===== src/rtl/ahb_lite_pkg.sv =====
// AHB-Lite protocol constants, slave state encoding and byte-enable helper
// shared by the SRAM slave and its parity sub-block.
package ahb_lite_pkg;

    typedef enum logic [1:0] {
        HTRANS_IDLE   = 2'b00,
        HTRANS_BUSY   = 2'b01,
        HTRANS_NONSEQ = 2'b10,
        HTRANS_SEQ    = 2'b11
    } htrans_t;

    localparam logic [2:0] HSIZE_BYTE  = 3'd0;
    localparam logic [2:0] HSIZE_HALF  = 3'd1;
    localparam logic [2:0] HSIZE_WORD  = 3'd2;
    localparam logic [2:0] HSIZE_DWORD = 3'd3;

    localparam logic HRESP_OKAY  = 1'b0;
    localparam logic HRESP_ERROR = 1'b1;

    typedef logic [2:0] slv_state_t;

    localparam slv_state_t ST_IDLE  = 3'd0;
    localparam slv_state_t ST_WRITE = 3'd1;
    localparam slv_state_t ST_READ1 = 3'd2;
    localparam slv_state_t ST_READ2 = 3'd3;
    localparam slv_state_t ST_ERR1  = 3'd4;
    localparam slv_state_t ST_ERR2  = 3'd5;

    // addr_lo is the byte offset within the bus word; callers take the low NB bits.
    function automatic logic [7:0] be_gen(input logic [2:0] hsize, input logic [2:0] addr_lo);
        logic [7:0] mask;
        case (hsize)
            HSIZE_BYTE: mask = 8'h01;
            HSIZE_HALF: mask = 8'h03;
            HSIZE_WORD: mask = 8'h0F;
            default:    mask = 8'hFF;
        endcase
        return mask << addr_lo;
    endfunction

endpackage


===== src/rtl/ahb_sram_parity.sv =====
// Per-byte even parity generate/check for the SRAM data path.
// Only instantiated when AHB_SRAM_PARITY_EN is defined.
module ahb_sram_parity
    import ahb_lite_pkg::*;
#(
    parameter int DATA_WIDTH = 32
) (
    input  logic [DATA_WIDTH-1:0]              wdata,
    output logic [DATA_WIDTH/8-1:0]            wpar,
    input  logic [DATA_WIDTH+DATA_WIDTH/8-1:0] rdata,
    output logic                               rerr
);
    localparam int NB = DATA_WIDTH / 8;

    always_comb begin
        wpar = '0;
        rerr = 1'b0;
        for (int i = 0; i < NB; i++) begin
            wpar[i] = ^wdata[8*i +: 8];
            rerr    = rerr | ((^rdata[8*i +: 8]) ^ rdata[DATA_WIDTH+i]);
        end
    end

endmodule


===== src/rtl/ahb_lite_sram_slave.sv =====
// AHB-Lite slave fronting a 1-cycle-latency single-port SRAM.
// Define AHB_SRAM_PARITY_EN to add per-byte even parity on the SRAM data path.
//
// state  | meaning
// IDLE   | no data phase pending, ready/OKAY
// WRITE  | write data phase, SRAM write strobe from live hwdata, zero wait
// READ1  | read strobe issued, one wait state
// READ2  | SRAM data returned on hrdata (parity fail: ERRP, hready low + ERROR)
// ERR1   | first ERROR cycle, hready low
// ERR2   | second ERROR cycle, hready high
module ahb_lite_sram_slave
    import ahb_lite_pkg::*;
#(
    parameter int  ADDR_WIDTH = 32,
    parameter int  DATA_WIDTH = 32,
    parameter int  MEM_DEPTH  = 1024,
    localparam int SRAM_AW    = $clog2(MEM_DEPTH)
) (
    input  logic                      hclk,
    input  logic                      hreset,
    input  logic                      hsel,
    input  logic [ADDR_WIDTH-1:0]     haddr,
    input  logic [1:0]                htrans,
    input  logic [2:0]                hsize,
    input  logic                      hwrite,
    input  logic [DATA_WIDTH-1:0]     hwdata,
    input  logic                      hready,
    output logic [DATA_WIDTH-1:0]     hrdata,
    output logic                      hreadyout,
    output logic                      hresp,
    output logic                      sram_en,
    output logic                      sram_we,
    output logic [DATA_WIDTH/8-1:0]   sram_be,
    output logic [SRAM_AW-1:0]        sram_addr,
`ifdef AHB_SRAM_PARITY_EN
    output logic [DATA_WIDTH+DATA_WIDTH/8-1:0] sram_wdata,
    input  logic [DATA_WIDTH+DATA_WIDTH/8-1:0] sram_rdata
`else
    output logic [DATA_WIDTH-1:0]     sram_wdata,
    input  logic [DATA_WIDTH-1:0]     sram_rdata
`endif
);
    localparam int         NB       = DATA_WIDTH / 8;
    localparam int         BO       = $clog2(NB);
    localparam logic [2:0] MAX_SIZE = 3'(BO);

    slv_state_t         state_q, state_d;
    logic [SRAM_AW-1:0] addr_q, addr_d;
    logic [NB-1:0]      be_q, be_d;
    logic [2:0]         addr_lo;
    logic [7:0]         be_full;
    logic               size_err, misalign, ready_st, accept, par_err;
    logic               unused_ok;

    always_comb begin
        addr_lo         = '0;
        addr_lo[BO-1:0] = haddr[BO-1:0];
    end

    assign be_full  = be_gen(hsize, addr_lo);
    assign size_err = hsize > MAX_SIZE;

    always_comb begin
        case (hsize)
            HSIZE_BYTE:  misalign = 1'b0;
            HSIZE_HALF:  misalign = haddr[0];
            HSIZE_WORD:  misalign = |haddr[1:0];
            HSIZE_DWORD: misalign = |haddr[2:0];
            default:     misalign = 1'b1;
        endcase
    end

`ifdef AHB_SRAM_PARITY_EN
    logic [NB-1:0] wpar;
    logic          rerr;

    ahb_sram_parity #(.DATA_WIDTH(DATA_WIDTH)) u_parity (
        .wdata (hwdata),
        .wpar  (wpar),
        .rdata (sram_rdata),
        .rerr  (rerr)
    );

    assign par_err    = (state_q == ST_READ2) && rerr;
    assign sram_wdata = {wpar, hwdata};
`else
    assign par_err    = 1'b0;
    assign sram_wdata = hwdata;
`endif

    // A parity-failed READ2 behaves as a wait state, so it must not accept.
    assign ready_st = (state_q == ST_IDLE) || (state_q == ST_WRITE) || (state_q == ST_ERR2)
                   || ((state_q == ST_READ2) && !par_err);
    assign accept   = hsel && hready && htrans[1] && ready_st;

    always_comb begin
        state_d = state_q;
        addr_d  = addr_q;
        be_d    = be_q;
        case (state_q)
            ST_READ1: state_d = ST_READ2;
            ST_ERR1:  state_d = ST_ERR2;
            default: begin
                if (par_err) begin
                    state_d = ST_ERR2;
                end else if (accept) begin
                    addr_d = haddr[SRAM_AW+BO-1:BO];
                    be_d   = be_full[NB-1:0];
                    if (size_err || misalign) state_d = ST_ERR1;
                    else if (hwrite)          state_d = ST_WRITE;
                    else                      state_d = ST_READ1;
                end else begin
                    state_d = ST_IDLE;
                end
            end
        endcase
    end

    always_ff @(posedge hclk) begin
        if (hreset) begin
            state_q <= ST_IDLE;
            addr_q  <= '0;
            be_q    <= '0;
        end else begin
            state_q <= state_d;
            addr_q  <= addr_d;
            be_q    <= be_d;
        end
    end

    always_comb begin
        hreadyout = 1'b1;
        hresp     = HRESP_OKAY;
        hrdata    = '0;
        sram_en   = 1'b0;
        sram_we   = 1'b0;
        sram_be   = '0;
        case (state_q)
            ST_WRITE: begin
                sram_en = 1'b1;
                sram_we = 1'b1;
                sram_be = be_q;
            end
            ST_READ1: begin
                hreadyout = 1'b0;
                sram_en   = 1'b1;
                sram_be   = '1;
            end
            ST_READ2: begin
                if (par_err) begin
                    hreadyout = 1'b0;
                    hresp     = HRESP_ERROR;
                end else begin
                    hrdata = sram_rdata[DATA_WIDTH-1:0];
                end
            end
            ST_ERR1: begin
                hreadyout = 1'b0;
                hresp     = HRESP_ERROR;
            end
            ST_ERR2: hresp = HRESP_ERROR;
            default: ;
        endcase
    end

    assign sram_addr = addr_q;
    assign unused_ok = ^{haddr, htrans[0], be_full};

endmodule


===== config.mk =====
export PLATFORM = ihp-sg13g2
export DESIGN_NAME = ahb_lite_sram_slave
export DESIGN_NICKNAME = d
export VERILOG_FILES = /design/src/rtl/ahb_lite_pkg.sv /design/src/rtl/ahb_sram_parity.sv /design/src/rtl/ahb_lite_sram_slave.sv
export SDC_FILE = /design/constraint.sdc
export NUM_CORES = 1
export LEC_CHECK = 0
export BUFFER_PORTS_ARGS = -buffer_cell sg13g2_buf_2
export CAP_MARGIN = 20
export CORE_MARGIN = 20
export CORE_UTILIZATION = 37
export CTS_BUF_LIST = sg13g2_buf_16
export DETAILED_ROUTE_END_ITERATION = 12
export PLACE_DENSITY = 0.89
export SETUP_SLACK_MARGIN = 0.5
export SLEW_MARGIN = 20
export SYNTH_ARGS = -nofsm -noshare
export SYNTH_HDL_FRONTEND = slang
export SYNTH_HIERARCHICAL = 1
export SYNTH_SLANG_ARGS = --single-unit

===== constraint.sdc =====
create_clock -name hclk -period 1.6 [get_ports hclk]
set_input_delay 0.16 -clock hclk [delete_from_list [all_inputs] [get_ports hclk]]
set_output_delay 0.16 -clock hclk [all_outputs]
set_load 0.01 [all_outputs]

==> run_results.csv <==
group,metric,value,unit
global_routing,grt_overflow,0,
cts,worstSkewPairLatency,130,ps
detailed_routing,dr.pass1.iters,4,
finish,final_cell_mix,"buf_2, and2_1, o21ai_1",
die,nWellTaps,0,
critical_path,path_max_fanout,6,
yosys,syn_area,2270,um^2
critical_path,crit_chain,"nand2b_1, nor2_2, buf_8, buf_8, and2_1, buf_2",
detailed_routing,ant_nets,0,
power,pwr_density_cell,387,nW/um^2
yosys,syn_area_per_cell,12.9,um^2
outcome,status,"completed",
critical_path,required,1440,ps
sta,rsz0062_at_grt,"true",
sta,finalSetupViolations,0,
cts,holdBufCountCts,0,
sta,fmax,911,MHz
power,ir_drop,3.65,mV
finish,finish.utilization,0.613,
detailed_routing,drt_iter0_drc,36,
detailed_routing,wl_per_cell,26.0,um
sta,timing.final.crit_share,0.686,
cts,cts.clk_slew.worst_paths,20,ps
sta,tightestPinTransition,201,ps
yosys,yosysSeqAreaShare,0.367,
sta,hold_violations,0,
sta,skew,1.62,ps
sta,slew_headroom,0.920,
die,rows,19,
placement,placed_cell_area,3060,um^2
cts,cts_tree,"done",
critical_path,worstSetupPathType,"reg -> out",
power,p_leak,0.156,uW
placement,hpwl,6000,um
critical_path,crit_slowest_cell,"dfrbpq_2",
power,total_power,1320,uW
sta,drv_slew,0,
yosys,yosys_warnings,3,
cts,root_buffer,"buf_16",
finish,final_cell_area,3420,um^2
finish,fin_nets,380,
global_routing,grt_use_total,0.0665,
cts,htreeDepth,2,
cts,cts.sinks,17,
critical_path,cpPeakStageDelay,190,ps
yosys,synth_cell_types,25,
cts,cts_made_buffers,5,
placement,place_congestion,0.599,
die,dieArea,14000,um^2
finish,layout_commonest_cell,"buf_2",
yosys,syn_inst,175,
die,dieWidth,118,um
die,initial_core_util,0.406,
placement,port_buffers,102,
sta,min_period,1100,ps
die,die_h,118,um
yosys,synth_seq_cells,17,
die,num_io_pins,188,
global_routing,grt_pass1_vias,1396,
die,core,5580,um^2
global_routing,antenna_found_initial,0,
critical_path,worst_setup_path_end_kind,"primary output",
critical_path,worstPathArrival,940,ps
global_routing,grt_pass1_wl,9920,um
sta,drv_fanout,0,
cts,clock_path_buffers,2,
detailed_routing,vias,1404,
sta,fin_setup_tns,0,ps
sta,hold_ws,182,ps
global_routing,grt_max_degree,9,
critical_path,cp-start-kind,"flip-flop",
detailed_routing,wirelength,7160,um
finish,final_layout_size_suffix_gt1_frac,0.444,
run,max_cap_violations,0,
finish,area_delta_synth_final,51.0,%
hold_path,hold_path_class,"in -> reg",
detailed_routing,avgViaCountPerCell,5.11,
finish,diodes,0,
detailed_routing,drc,0,
critical_path,cp_common_cell,"buf_8",
-- flip-flops by register name (all words and copies together) (netlist names) --
| register | cells |
|---|---|
| state_q | 3 |
| be_q | 4 |
| sram_addr | 10 |
-- report_power, final --
group	total (uW)	internal [uW]	switching, uW
Sequential	601	595	5.54
Clock	607	459	147
Combinational	115	57.8	57.5
-- per-stage QoR --
| stage | std cells | setup WS (ps) |
|---|---|---|
| final | 275 | 503 |
| after global routing | 275 | 448 |
| after CTS | 273 | 502 |
| after global placement | 264 | 539 |
| after detailed placement | 264 | 487 |
| after floorplan | 191 | 767 |
-- worst max-delay path: cells and delay by family, from the launching register on --
kind,cells,cell delay [ps]
buf+inv,3,280
simple gates,3,330
flops,1,190
-- final timing paths --
kind                startpoint           end  slack [ps]  cells past startpoint
hold reg to reg   sram_addr[0]  sram_addr[0]         300                      2
setup / recovery    state_q[2]    hrdata[16]         500                      6
setup reg to reg    state_q[2]    state_q[0]         560                      6
hold / removal          hreset  sram_addr[0]         180                      2
-- routing by layer --
layer,track usage,wire length [um],vias up,part of all wire
Metal2,0.144,3400,632,0.47
Metal3,0.121,3700,20,0.52
Metal5,0,0,-,0
Metal4,0.00306,65,0,0.0091
Metal1,-,-,752,-
-- cell type report --
type	instances	area (um^2)
fill	341	2160
timing repair buffer	118	1120
multi-input combinational	112	1080
sequential	17	836
clock buffer	5	227
tie	17	123
inverter	3	18.1
clock inverter	3	16.3
-- synth_stat cells (all sizes together) --
cell,n,share of area
nand4,1,0.0048
and3,1,0.0056
nor3,1,0.0040
nand3b,2,0.011
o21ai,18,0.072
nor2,5,0.016
or4,3,0.019
dfrbpq,17,0.37
nand3,13,0.052
nor4,2,0.0096
a21o,6,0.034
a21oi,17,0.070
nand2,5,0.016
and2,32,0.13
tiehi,1,0.0032
inv,3,0.0080
or2,1,0.0040
nor2b,3,0.012
buf,42,0.15
nand2b,2,0.010
-- cells by family after synthesis --
group	after synthesis	synth area share
AO/OA/AOI/OAI	41	0.176
buffers and inverters	45	0.160
flip-flops	17	0.367
other	1	0.00320
AND/OR/NAND/NOR	71	0.293
-- what timing repair did --
action / CTS / global route
setup endpoints to repair: 29 / 39
pin swaps: 0 / 7
cloned: 0 / 0
setup buffers: 1 / 2
gates resized for setup: 5 / 9
Power figures use the tool's default switching activity.
